[config.mk]
export PLATFORM = asap7
export DESIGN_NAME = type_rule_loader
export DESIGN_NICKNAME = d
export VERILOG_FILES = /design/src/rtl/parser_pkg.sv /design/src/rtl/rule_shadow_ram.sv /design/src/rtl/type_rule_loader.sv
export SDC_FILE = /design/constraint.sdc
export NUM_CORES = 1
export LEC_CHECK = 0
export ABC_CLOCK_PERIOD_IN_PS = 569
export BUFFER_PORTS_ARGS = -buffer_cell BUFx3_ASAP7_75t_R
export CAP_MARGIN = 20
export CORE_MARGIN = 2
export CORE_UTILIZATION = 36
export CORNER = WC
export CTS_BUF_LIST = BUFx8_ASAP7_75t_R
export DETAILED_ROUTE_END_ITERATION = 8
export PLACE_DENSITY = 0.51
export REMOVE_ABC_BUFFERS = 1
export SETUP_SLACK_MARGIN = 5.0
export SYNTH_ARGS = -nofsm -noshare
export SYNTH_HDL_FRONTEND = slang
export SYNTH_HIERARCHICAL = 1
export SYNTH_MINIMUM_KEEP_SIZE = 0
export SYNTH_SLANG_ARGS = --single-unit
[constraint.sdc]
# times in ps, capacitances in fF
create_clock -name i_clk -period 569 [get_ports i_clk]
set_clock_uncertainty 5 [all_clocks]
set_input_delay 0 -clock i_clk [delete_from_list [all_inputs] [get_ports i_clk]]
set_output_delay 0 -clock i_clk [all_outputs]
set_load 1 [all_outputs]
[src/rtl/parser_pkg.sv]
// Shared parser types: the type-lookup rule entry, its word packing,
// and the rule-loader opcode / status / state encodings.
package parser_pkg;

    localparam int RULE_NUM = 8;

    typedef struct packed {
        logic        typeRule_valid;
        logic [15:0] typeRule_typeData;
        logic [15:0] typeRule_typeMask;
        logic [7:0]  typeRule_offset;
        logic [7:0]  typeRule_nextState;
        logic [15:0] typeRule_headerLength;
    } type_rule_t;

    localparam int TYPE_RULE_BITS  = $bits(type_rule_t);
    localparam int TYPE_RULE_WORDS = (TYPE_RULE_BITS + 31) / 32;

    typedef enum logic [3:0] {
        LDR_WRITE = 4'd1,
        LDR_READ  = 4'd2,
        LDR_CLEAR = 4'd3
    } ldr_op_e;

    typedef enum logic [7:0] {
        LDR_OK      = 8'd0,
        LDR_BAD_IDX = 8'd1,
        LDR_BAD_OP  = 8'd2
    } ldr_status_e;

    typedef enum logic [2:0] {
        ST_IDLE,
        ST_COLLECT,
        ST_COMMIT,
        ST_CLEAR,
        ST_ACK,
        ST_RDATA
    } ldr_state_e;

    function automatic logic [31:0] ldr_ack(input logic [3:0] op,
                                            input logic [7:0] st,
                                            input logic [7:0] idx);
        return {4'hA, op, st, 8'h00, idx};
    endfunction

endpackage

[src/rtl/rule_shadow_ram.sv]
// Shadow store of every rule slot: one synchronous write port and one
// read port with a one-cycle registered read.
// Ports: clk, we/wr_addr/wr_data (write), rd_addr -> rd_data (next cycle).
module rule_shadow_ram
    import parser_pkg::*;
#(
    parameter int DEPTH = 8,
    parameter int AW    = 3
) (
    input  logic          clk,
    input  logic          we,
    input  logic [AW-1:0] wr_addr,
    input  type_rule_t    wr_data,
    input  logic [AW-1:0] rd_addr,
    output type_rule_t    rd_data
);

    type_rule_t mem [DEPTH];

    always_ff @(posedge clk) begin
        if (we) mem[wr_addr] <= wr_data;
        rd_data <= mem[rd_addr];
    end

endmodule

[src/rtl/type_rule_loader.sv]
// Assembles type_rule_t entries from a 32-bit command stream, writes them
// to a lookup stage via a one-hot strobe, and serves read-back / clear-all.
// Ports: i_clk, i_rst (sync, active high); i_cmd_data/i_cmd_valid/o_cmd_ready
// command in; o_rsp_data/o_rsp_valid/i_rsp_ready response out;
// o_rule_wren/o_type_rule rule write port; o_busy (not IDLE).
module type_rule_loader
    import parser_pkg::*;
#(
    parameter int RULE_NUM  = parser_pkg::RULE_NUM,
    parameter int CMD_WIDTH = 32
) (
    input  logic                 i_clk,
    input  logic                 i_rst,
    input  logic [CMD_WIDTH-1:0] i_cmd_data,
    input  logic                 i_cmd_valid,
    output logic                 o_cmd_ready,
    output logic [CMD_WIDTH-1:0] o_rsp_data,
    output logic                 o_rsp_valid,
    input  logic                 i_rsp_ready,
    output logic [RULE_NUM-1:0]  o_rule_wren,
    output type_rule_t           o_type_rule,
    output logic                 o_busy
);

    localparam int W   = TYPE_RULE_WORDS * 32;
    localparam int WCW = $clog2(TYPE_RULE_WORDS + 1);
    localparam int AW  = (RULE_NUM > 1) ? $clog2(RULE_NUM) : 1;
    localparam logic [8:0]     NSLOT     = 9'(RULE_NUM);
    localparam logic [WCW-1:0] LAST_WORD = WCW'(TYPE_RULE_WORDS - 1);
    localparam logic [7:0]     LAST_SLOT = 8'(RULE_NUM - 1);

    ldr_state_e    state;
    logic [3:0]    op;
    logic [7:0]    status;
    logic [7:0]    idx;
    logic [7:0]    ccnt;
    logic [WCW-1:0] cnt;
    logic [W-1:0]  buf_q;
    logic [RULE_NUM-1:0] written;

    logic          cmd_fire;
    logic          rsp_fire;
    logic [3:0]    hop;
    logic [7:0]    hidx;
    logic          hidx_ok;
    logic          idx_ok;
    ldr_status_e   hst;
    logic [W-1:0]  shifted;
    logic [W-1:0]  padded;
    logic [AW-1:0] rd_addr;
    logic [AW-1:0] wr_addr;
    type_rule_t    rd_rule;

    assign o_cmd_ready = !i_rst && (state == ST_IDLE || state == ST_COLLECT);
    assign o_busy      = (state != ST_IDLE);
    assign cmd_fire    = i_cmd_valid && o_cmd_ready;
    assign rsp_fire    = o_rsp_valid && i_rsp_ready;
    assign hop         = i_cmd_data[31:28];
    assign hidx        = i_cmd_data[7:0];
    assign hidx_ok     = {1'b0, hidx} < NSLOT;
    assign idx_ok      = {1'b0, idx} < NSLOT;
    assign shifted     = {i_cmd_data, buf_q[W-1:32]};

    // Read address follows the header in IDLE so the entry is already
    // registered by the time ACK completes.
    assign rd_addr = (state == ST_IDLE) ? hidx[AW-1:0] : idx[AW-1:0];
    assign wr_addr = (state == ST_CLEAR) ? ccnt[AW-1:0] : idx[AW-1:0];

    // Never-written slots read back as zero regardless of RAM contents.
    assign padded = W'(rd_rule) & {W{written[idx[AW-1:0]]}};

    always_comb begin
        hst = LDR_OK;
        if (!(hop inside {LDR_WRITE, LDR_READ, LDR_CLEAR}))
            hst = LDR_BAD_OP;
        else if (hop == LDR_READ && !hidx_ok)
            hst = LDR_BAD_IDX;
    end

    rule_shadow_ram #(.DEPTH(RULE_NUM), .AW(AW)) u_shadow (
        .clk     (i_clk),
        .we      ((|o_rule_wren) && !i_rst),
        .wr_addr (wr_addr),
        .wr_data (o_type_rule),
        .rd_addr (rd_addr),
        .rd_data (rd_rule)
    );

    always_ff @(posedge i_clk) begin
        if (i_rst) begin
            state       <= ST_IDLE;
            op          <= '0;
            status      <= '0;
            idx         <= '0;
            ccnt        <= '0;
            cnt         <= '0;
            buf_q       <= '0;
            written     <= '0;
            o_rsp_valid <= 1'b0;
            o_rsp_data  <= '0;
            o_rule_wren <= '0;
            o_type_rule <= '0;
        end else begin
            // The strobe issued last cycle lands in written[] now.
            if (|o_rule_wren) written[wr_addr] <= (state == ST_COMMIT);

            unique case (state)
                ST_IDLE: begin
                    if (cmd_fire) begin
                        op     <= hop;
                        idx    <= hidx;
                        status <= hst;
                        cnt    <= '0;
                        ccnt   <= '0;
                        if (hop == LDR_WRITE) begin
                            state <= ST_COLLECT;
                        end else if (hop == LDR_CLEAR) begin
                            state       <= ST_CLEAR;
                            o_rule_wren <= RULE_NUM'(1);
                            o_type_rule <= '0;
                        end else begin
                            state       <= ST_ACK;
                            o_rsp_valid <= 1'b1;
                            o_rsp_data  <= ldr_ack(hop, hst, hidx);
                        end
                    end
                end
                ST_COLLECT: begin
                    if (cmd_fire) begin
                        buf_q <= shifted;
                        cnt   <= cnt + WCW'(1);
                        if (cnt == LAST_WORD) begin
                            cnt <= '0;
                            if (idx_ok) begin
                                state       <= ST_COMMIT;
                                o_rule_wren <= RULE_NUM'(1) << idx[AW-1:0];
                                o_type_rule <= shifted[TYPE_RULE_BITS-1:0];
                            end else begin
                                state       <= ST_ACK;
                                status      <= LDR_BAD_IDX;
                                o_rsp_valid <= 1'b1;
                                o_rsp_data  <= ldr_ack(op, LDR_BAD_IDX, idx);
                            end
                        end
                    end
                end
                ST_COMMIT: begin
                    o_rule_wren <= '0;
                    o_type_rule <= '0;
                    state       <= ST_ACK;
                    o_rsp_valid <= 1'b1;
                    o_rsp_data  <= ldr_ack(op, LDR_OK, idx);
                end
                ST_CLEAR: begin
                    if (ccnt == LAST_SLOT) begin
                        o_rule_wren <= '0;
                        state       <= ST_ACK;
                        o_rsp_valid <= 1'b1;
                        o_rsp_data  <= ldr_ack(op, LDR_OK, idx);
                    end else begin
                        ccnt        <= ccnt + 8'd1;
                        o_rule_wren <= o_rule_wren << 1;
                    end
                end
                ST_ACK: begin
                    if (rsp_fire) begin
                        if (op == LDR_READ && status == LDR_OK) begin
                            state      <= ST_RDATA;
                            cnt        <= '0;
                            o_rsp_data <= padded[31:0];
                            buf_q      <= padded >> 32;
                        end else begin
                            state       <= ST_IDLE;
                            o_rsp_valid <= 1'b0;
                        end
                    end
                end
                ST_RDATA: begin
                    if (rsp_fire) begin
                        if (cnt == LAST_WORD) begin
                            state       <= ST_IDLE;
                            cnt         <= '0;
                            o_rsp_valid <= 1'b0;
                        end else begin
                            cnt        <= cnt + WCW'(1);
                            o_rsp_data <= buf_q[31:0];
                            buf_q      <= buf_q >> 32;
                        end
                    end
                end
                default: state <= ST_IDLE;
            endcase
        end
    end

endmodule

==> impl_metrics.ini, run 1 <==
[logic_synthesis]
netlist_instances = 4328
ys_seq_area_frac = 0.4264
yosys_warnings = 33
ys_types = 41
avgSynthCellArea_sq_um = 0.1299
syn_area_sq_um = 562.2
ys_seq_elements = 822
yosys_most_used_dff = DFFHQNx1
async_reset_ff_frac = 0

[clock_network]
clk_pin_slew_ps = 22
root_buffer = BUFx8
tritoncts = done
numCtsBuffers = 107
cts.path.max_buffers = 3
clock-sinks = 822
clk_latency_ps = 148
htree_levels = 3

[global_routing]
grt_use_total = 0.08711
grt_overflow = 0
grt_max_degree = 66
grt_pass1_wl_um = 20600
grt_pass1_vias = 33190

[finish]
fin_util = 0.3993
drive_gt1_frac = 0.2917
diodes = 0
nNetsFinal = 4613
syn2layout_area_growth_pct = 9.606
fin_area_sq_um = 616.2

[routing]
drc_errors = 0
m4_length_um = 960
via_count = 38180
wl_per_cell_um = 2.837
ant_nets = 0
wl_m3_um = 6443
wl_m2_um = 6502
drt-vias-per-instance = 7.597
first_iter_violations = 877
first_pass_iters = 4
routed_wl_um = 14260

[worst_setup_path]
worstPathMaxFanout = 17
cp_slowest_stage_delay_ps = 93
crit_chain = BUFx6f, AND3x2, BUFx2, OA21x2, BUFx10, BUFx6f, NAND2x1, OA211x2, OR4x1
criticalPathCategory = reg2reg
cp-end-kind = register
worstPathArrival_ps = 691
critical_path_required_ps = 695
start_kind = register
slowest_stage = DFFHQNx1
crit_path_frequent_cell = BUFx6f

[power]
p_switching_w = 0.002349
p_comb_frac = 0.450
p_leak_nw = 7875
power_density_nw_per_um2 = 10800
p_total_w = 0.006653
vdd_drop_max_mv = 4.480
p_sw_frac = 0.3531
p_seq_frac = 0.371
p_int_w = 0.004296
power_frac_clock = 0.179

[sta]
rsz0062_at_grt = true
slew_headroom = 0.07354
fmax_mhz = 1771
fin_setup_tns_ps = 0
tightest_slew_ps = 296.5
maxSlewViolCount = 0
fin_crit_ps = 564.7
setup_viol = 0
period_share = 0.9924
hold_viol = 0
worst_slack_ps = 4.319

[placement]
port_buffers = 143
place_area_sq_um = 574.8
hpwl_um = 9690
gp_congestion = 0.5659
post-place-ws_ps = 1.255

[job]
max_cap_viol_count = 0

[floorplan]
core-area_sq_um = 1543
ioPinCount = 144
start_util = 0.3643
num_rows = 145
die_h_um = 43.52
die-area_sq_um = 1894
dieWidth_um = 43.52

[worst_hold_path]
holdCritPathClass = in2reg

[status]
status = finished clean
-- critical path, delay by kind of cell (launching register included) --
kind,cells,cell delay [ps]
AO/OA/AOI/OAI,2,112
flip-flops,1,93
AND/OR/NAND/NOR,3,137
buffers and inverters,4,182
-- area by class of cell --
cell class / count / area (sq um)
fill: 7696 / 927.1
timing repair buffer: 541 / 50.83
multi-input combinational: 2578 / 263.6
tap: 363 / 10.59
sequential: 822 / 239.7
clock inverter: 50 / 2.829
clock buffer: 145 / 25.37
inverter: 527 / 23.26
-- power groups by stage --
stage | combinational [W] | clock [W] | sequential, W
2_1_floorplan | 0.00201 | 0 | 0.00248
3_3_place_gp | 0.00292 | 0 | 0.00252
3_5_place_dp | 0.00293 | 0 | 0.00252
4_1_cts | 0.00296 | 0.00120 | 0.00247
5_1_grt | 0.00314 | 0.00126 | 0.00250
6_report | 0.00300 | 0.00119 | 0.00247
-- kinds of logic (layout without fill, tap and decap cells) --
| kind of cell | Yosys count | in the layout | synth area share |
|---|---|---|---|
| flops | 822 | 822 | 0.4264 |
| xor+xnor | 1 | 1 | 0.0002853 |
| simple gates | 1281 | 1281 | 0.2040 |
| buf+inv | 928 | 1263 | 0.1048 |
| compound gates | 1296 | 1296 | 0.2645 |
-- per-stage QoR --
stage	hold WS, ps	instances
6_report	17.02	5026
5_1_grt	1.921	5026
4_1_cts	0.06749	5021
3_5_place_dp	56.81	4673
3_3_place_gp	56.56	4673
2_1_floorplan	-13.68	3927
-- path summary, 6_finish.rpt --
path / startpoint / endpoint / slack, ps / cells past startpoint
hold reg to reg: written[0] / written[0] / 79 / 1
setup / recovery: state[0] / u_shadow/rd_data[46] / 4 / 9
setup reg to reg: state[0] / u_shadow/rd_data[46] / 4 / 9
hold / removal: i_cmd_data[8] / buf_q[72] / 17 / 7
-- synthesized netlist by cell type (32+ instances only) --
master	instances	area share
AND3x1	51	0.0079
BUFx6f	42	0.011
NAND2x1	422	0.066
OR3x1	60	0.0093
NOR2x1	565	0.088
OA21x2	170	0.031
BUFx2	293	0.038
AO21x1	511	0.080
AO32x1	50	0.010
DFFHQNx1	822	0.43
BUFx3	39	0.0061
AOI21x1	78	0.016
AND2x2	40	0.0062
OA211x2	317	0.066
OR4x1	78	0.014
OR5x1	32	0.0066
AO31x2	51	0.021
INVx1	523	0.041
OA31x2	40	0.016
-- cell usage in the layout (no fill, tap or decap), types with 80 or more instances in the layout --
| master | Yosys | routed |
|---|---|---|
| DFFHQNx1 | 822 | 821 |
| NOR2x1 | 565 | 565 |
| INVx1 | 523 | 554 |
| AO21x1 | 511 | 511 |
| NAND2x1 | 422 | 422 |
| OA211x2 | 317 | 317 |
| BUFx2 | 293 | 238 |
| BUFx3 | 39 | 196 |
| OA21x2 | 170 | 170 |
| BUFx8 | 0 | 147 |
| BUFx6f | 42 | 80 |
-- per-layer routing --
layer,share of wire,vias up,track usage
M2,0.46,21460,0.2198
M1,-,14980,-
M4,0.067,256,0.02202
M5,0.025,0,0.01753
M6,0,0,0
M7,0,-,0
M3,0.45,1492,0.1658
-- sequential cells by signal (all words and copies together), names as in the netlist --
register          flops
written               8
u_shadow/mem        520
o_rule_wren           8
o_rsp_valid           1
ccnt                  8
cnt                   2
op                    4
o_type_rule          65
u_shadow/rd_data     65
o_rsp_data           32
idx                   8
state                 3
buf_q                96
status                2
-- what timing repair did --
| item | 4_1_cts | 5_1_grt |
|---|---|---|
| setup buffers | 0 | 4 |
| cloned | 0 | 0 |
| endpoints found under the setup margin | 9 | 175 |
| pin swaps | 0 | 1 |
| hold buffers | 153 | 1 |
| hold endpoints to repair | 113 | 1 |
Note: power is estimated with default switching activity, not from simulation.
==> inputs of run 2 (changes only) <==
--- a/config.mk
+++ b/config.mk
@@ -13,8 +13,10 @@
 export CORNER = WC
 export CTS_BUF_LIST = BUFx8_ASAP7_75t_R
+export CTS_CLUSTER_DIAMETER = 50
 export DETAILED_ROUTE_END_ITERATION = 8
 export PLACE_DENSITY = 0.51
 export REMOVE_ABC_BUFFERS = 1
 export SETUP_SLACK_MARGIN = 5.0
+export SLEW_MARGIN = 10
 export SYNTH_ARGS = -nofsm -noshare
 export SYNTH_HDL_FRONTEND = slang
==> constraint.sdc (replaced) <==
# times in ps, capacitances in fF
create_clock -name i_clk -period 569 [get_ports i_clk]
set_clock_uncertainty 5 [all_clocks]
set_input_delay 85.35 -clock i_clk [delete_from_list [all_inputs] [get_ports i_clk]]
set_output_delay 85.35 -clock i_clk [all_outputs]
set_load 1 [all_outputs]
==> run 2 against run 1 <==
Against the previous run:
- critical endpoint is now buf_q[50]
- largest cell class unchanged
- non-clock buffer count fell by 141
- core utilization is 0.94 points lower
- sequential share of layout area increased by 0.94 points
==> impl_metrics.ini, run 2 (synthesis results as in run 1) <==
[worst_setup_path]
crit_path_frequent_cell = BUFx5
worst-path-buf-inv = 3
cp_slowest_stage_delay_ps = 106
worstPathArrival_ps = 669
worstPathMaxFanout = 32
crit_chain = INVx2, BUFx5, OR5x1, AO221x2, BUFx5, OR3x1, AOI21x1
cp-end-kind = register
critical_path_required_ps = 678
start_kind = register
crit_family = buffers and inverters
criticalPathCategory = reg2reg
slowest_stage = DFFHQNx1

[finish]
nNetsFinal = 4471
largestRegisters = u_shadow/mem x520, buf_q x96
final_cells = 4872
final_common_cell = DFFHQNx1
layout_common_cells = DFFHQNx1, NOR2x1, INVx1
top_register = u_shadow/mem
drive_gt1_frac = 0.2664
fin_util = 0.3899
syn2layout_area_growth_pct = 7.023
diodes = 0
largest_reg_flops = 520
fin_area_sq_um = 601.7
fillCellCount = 7640

[clock_network]
numCtsBuffers = 106
root_buffer = BUFx8
clk_pin_slew_ps = 22
clock-sinks = 822
htree_levels = 3
tritoncts = done
clk_latency_ps = 147
cts.path.max_buffers = 3

[placement]
hpwl_um = 9790
dpl.cell_count = 4655
gp_congestion = 0.5639
place_area_sq_um = 572.9
port_buffers = 143

[sta]
period_share = 0.9852
rsz0062_at_grt = true
tightest_slew_ps = 257.8
fin_crit_ps = 560.6
setup_viol = 0
slew_headroom = 0.1944
maxSlewViolCount = 0
hold_viol = 0
fmax_mhz = 1784

[status]
status = finished clean

[power]
power_density_nw_per_um2 = 10800
p_leak_nw = 7607
vdd_drop_max_mv = 3.422

[job]
max_cap_viol_count = 0

[floorplan]
die_h_um = 43.52
num_rows = 145
core-area_sq_um = 1543
die-area_sq_um = 1894
start_util = 0.3643
ioPinCount = 144
dieWidth_um = 43.52

[global_routing]
grt_use_total = 0.08743
grt_pass1_wl_um = 20640
grt_overflow = 0
grt_max_degree = 53
grt_pass1_vias = 32920

[routing]
via_count = 37580
routed_wl_um = 14320
first_iter_violations = 892
drt-vias-per-instance = 7.713
first_pass_iters = 4
drc_errors = 0
ant_nets = 0
wl_per_cell_um = 2.939

[worst_hold_path]
holdCritPathClass = in2reg
-- run 2: layer usage --
metal	GRT usage	wire length [um]
M7	0	0
M6	0	0
M5	0.01724	339
M4	0.02270	1016
M3	0.1658	6495
M2	0.2211	6467
-- run 2: repair_timing --
action | in CTS | in global routing
setup buffers | 0 | 1
hold buffers | 33 | 0
cloned | 0 | 0
endpoints found under the setup margin | 1 | 328
resized for setup | 1 | 13
endpoints found under the hold margin | 46 | 0
-- run 2: cell type report --
| type | instances | area (sq um) | share of cell area |
|---|---|---|---|
| Clock inverter | 55 | 3.310 | 0.005501 |
| Tap cell | 363 | 10.59 | 0.01759 |
| Inverter | 527 | 23.23 | 0.03860 |
| Clock buffer | 127 | 22.22 | 0.03693 |
| Multi-Input combinational cell | 2578 | 263.6 | 0.4381 |
| Timing Repair Buffer | 400 | 39.03 | 0.06487 |
| Sequential cell | 822 | 239.7 | 0.3984 |
-- run 2: path summary, 6_finish.rpt --
path / cells past startpoint / endpoint / start / slack [ps]
setup reg to reg: 7 / buf_q[50] / state[1] / 8
setup / recovery: 7 / buf_q[50] / state[1] / 8
hold reg to reg: 1 / written[4] / written[4] / 78
hold / removal: 4 / buf_q[73] / i_cmd_data[9] / 20
-- run 2: worst reg2reg max path, stage delays in order, from the launching register on --
cell and delay (ps):
DFFHQNx1 106, INVx2 29, BUFx5 66, OR5x1 99
AO221x2 81, BUFx5 68, OR3x1 56, AOI21x1 19
-- run 2: through the flow --
step | TNS [ps] | hold slack (ps) | worst slack (ps) | power [W]
after global placement | 0 | 77.88 | 17.82 | 0.005438
after detailed placement | 0 | 78.05 | 12.02 | 0.005433
final | 0 | 19.51 | 8.407 | 0.006501
after global routing | 0 | 2.681 | 2.398 | 0.006744
after floorplan | -712588 | 71.67 | -1447 | 0.004488
after CTS | 0 | 4.595 | 7.942 | 0.006526
-- run 2: report_power, final --
group	switching, W	internal (W)	total (W)
logic	0.00155	0.00137	0.00293
clock network	0.000496	0.000605	0.00110
registers	0.000289	0.00218	0.00247
==> inputs of run 3 (changes only) <==
MAX_ROUTING_LAYER = M5   (was not set)
==> run 3 against run 2 <==
Against the previous run:
- cell count is 0.23% higher
- non-clock buffer count is 10 higher
- critical path depth is 3 higher
- routed wire length hardly changed
- die area stayed put
- register-to-register slack better by 9.5 ps
- sequential power hardly changed
- worst hold slack better by 0.32 ps
- via count hardly changed
- critical endpoint is now u_shadow/rd_data[10]
- maximum frequency is 1.7% higher
==> impl_metrics.ini, run 3 (synthesis results as in run 1) <==
[worst_setup_path]
criticalPathCategory = reg2reg
worstPathMaxFanout = 34
cp-end-kind = register
critical_path_required_ps = 694
reg2reg_depth = 10
worstPathArrival_ps = 676
start_kind = register

[routing]
wl_per_cell_um = 2.930
first_pass_iters = 4
top_layer = M5
first_iter_violations = 728
ant_nets = 0
m4_length_um = 891
wl_m2_um = 6620
via_count = 37580
drc_errors = 0
wl_m3_um = 6448
drt-vias-per-instance = 7.696
routed_wl_um = 14310

[finish]
final_common_cell = DFFHQNx1
nNetsFinal = 4482
syn2layout_area_growth_pct = 7.454
layout_common_cells = DFFHQNx1, NOR2x1, INVx1
top_register = u_shadow/mem
largestRegisters = u_shadow/mem x520, buf_q x96
final_cells = 4883
diodes = 0
largest_reg_flops = 520
drive_gt1_frac = 0.2690
fillCellCount = 7579
fin_util = 0.3914

[placement]
hpwl_um = 9718
gp_congestion = 0.6250
dpl.cell_count = 4664
port_buffers = 143

[floorplan]
num_rows = 145
core-area_sq_um = 1543
die-area_sq_um = 1894
dieWidth_um = 43.52
start_util = 0.3643
ioPinCount = 144
die_h_um = 43.52

[power]
vdd_drop_max_mv = 3.064
p_leak_nw = 7685
power_density_nw_per_um2 = 10850

[sta]
maxSlewViolCount = 0
rsz0062_at_grt = true
period_share = 0.9684
fmax_mhz = 1815
hold_viol = 0
setup_viol = 0
tightest_slew_ps = 232.4
fin_crit_ps = 551.0
slew_headroom = 0.2737

[global_routing]
grt_use_total = 0.1138
grt_overflow = 0
grt_max_degree = 52
grt_pass1_wl_um = 20700
grt_pass1_vias = 33320

[clock_network]
clock-sinks = 822
htree_levels = 3
clk_latency_ps = 148
cts.path.max_buffers = 3
root_buffer = BUFx8
tritoncts = done
clk_pin_slew_ps = 22
numCtsBuffers = 107

[job]
max_cap_viol_count = 0

[status]
status = finished clean

[worst_hold_path]
min_path_cells = 4
holdCritPathClass = in2reg
==> run 3: cell types whose count changed in the layout (fill, tap and decap cells not counted), sizes merged <==
| cell | before | now |
|---|---|---|
| BUF | 527 | 547 |
| CKINVDC | 2 | 1 |
| INV | 580 | 572 |
==> run 3: where the power goes <==
part	internal, W	total (W)	switching, W
clock	0.000647	0.00114	0.000493
combinational	0.00138	0.00294	0.00156
sequential	0.00218	0.00247	0.000289
==> run 3: per-layer routing <==
metal  track usage  vias to the layer above
M1               -                    14700
M2          0.2258                    21140
M3          0.1657                     1487
M4         0.01802                      249
M5         0.01735                        0
M6               -                        0
M7               -                        -
==> run 3: worst paths after layout <==
| path | from | endpoint | slack (ps) |
|---|---|---|---|
| setup / recovery | state[1] | u_shadow/rd_data[10] | 18 |
| hold reg to reg | written[1] | written[1] | 78 |
| setup reg to reg | state[1] | u_shadow/rd_data[10] | 18 |
| hold / removal | i_cmd_data[9] | buf_q[73] | 20 |
==> run 3: cell type report <==
class                   count  area, sq um  area share
well taps                 363        10.59     0.01752
inverters                 527        23.23     0.03845
multi-input cells        2578        263.6      0.4364
clock inverters            46        2.552    0.004224
clock buffers             137        23.97     0.03968
flip-flops and latches    822        239.7      0.3968
repair buffers            410        40.43     0.06693
==> run 3: stage by stage <==
step / setup slack [ps] / area (sq um) / power (W) / hold slack [ps] / setup TNS (ps)
floorplan: -1447 / 526.4 / 0.004488 / 71.67 / -712588
global placement: 4.613 / 574.5 / 0.005447 / 78.33 / 0
detailed placement: 0.4284 / 574.5 / 0.005444 / 77.97 / 0
CTS: 7.484 / 603.6 / 0.006573 / 4.283 / 0
global route: 4.245 / 604.1 / 0.006793 / 2.012 / 0
finish: 17.95 / 604.1 / 0.006552 / 19.83 / 0
==> run 3: worst max-delay path, cell delays in order (launching register included) <==
cell      delay, ps
DFFHQNx1        106
AND3x2           63
INVx3            17
OR2x2            35
OA21x2           33
INVx2            16
NOR2x1           23
BUFx6f           45
BUFx6f           49
OA211x2          60
OR4x1            65
==> run 3: repair_timing <==
item / in CTS / in global routing
hold endpoints to repair: 53 / 0
setup endpoints to repair: 28 / 365
setup buffers: 0 / 1
pin swaps: 0 / 1
hold buffers: 35 / 0
gates resized for setup: 2 / 10
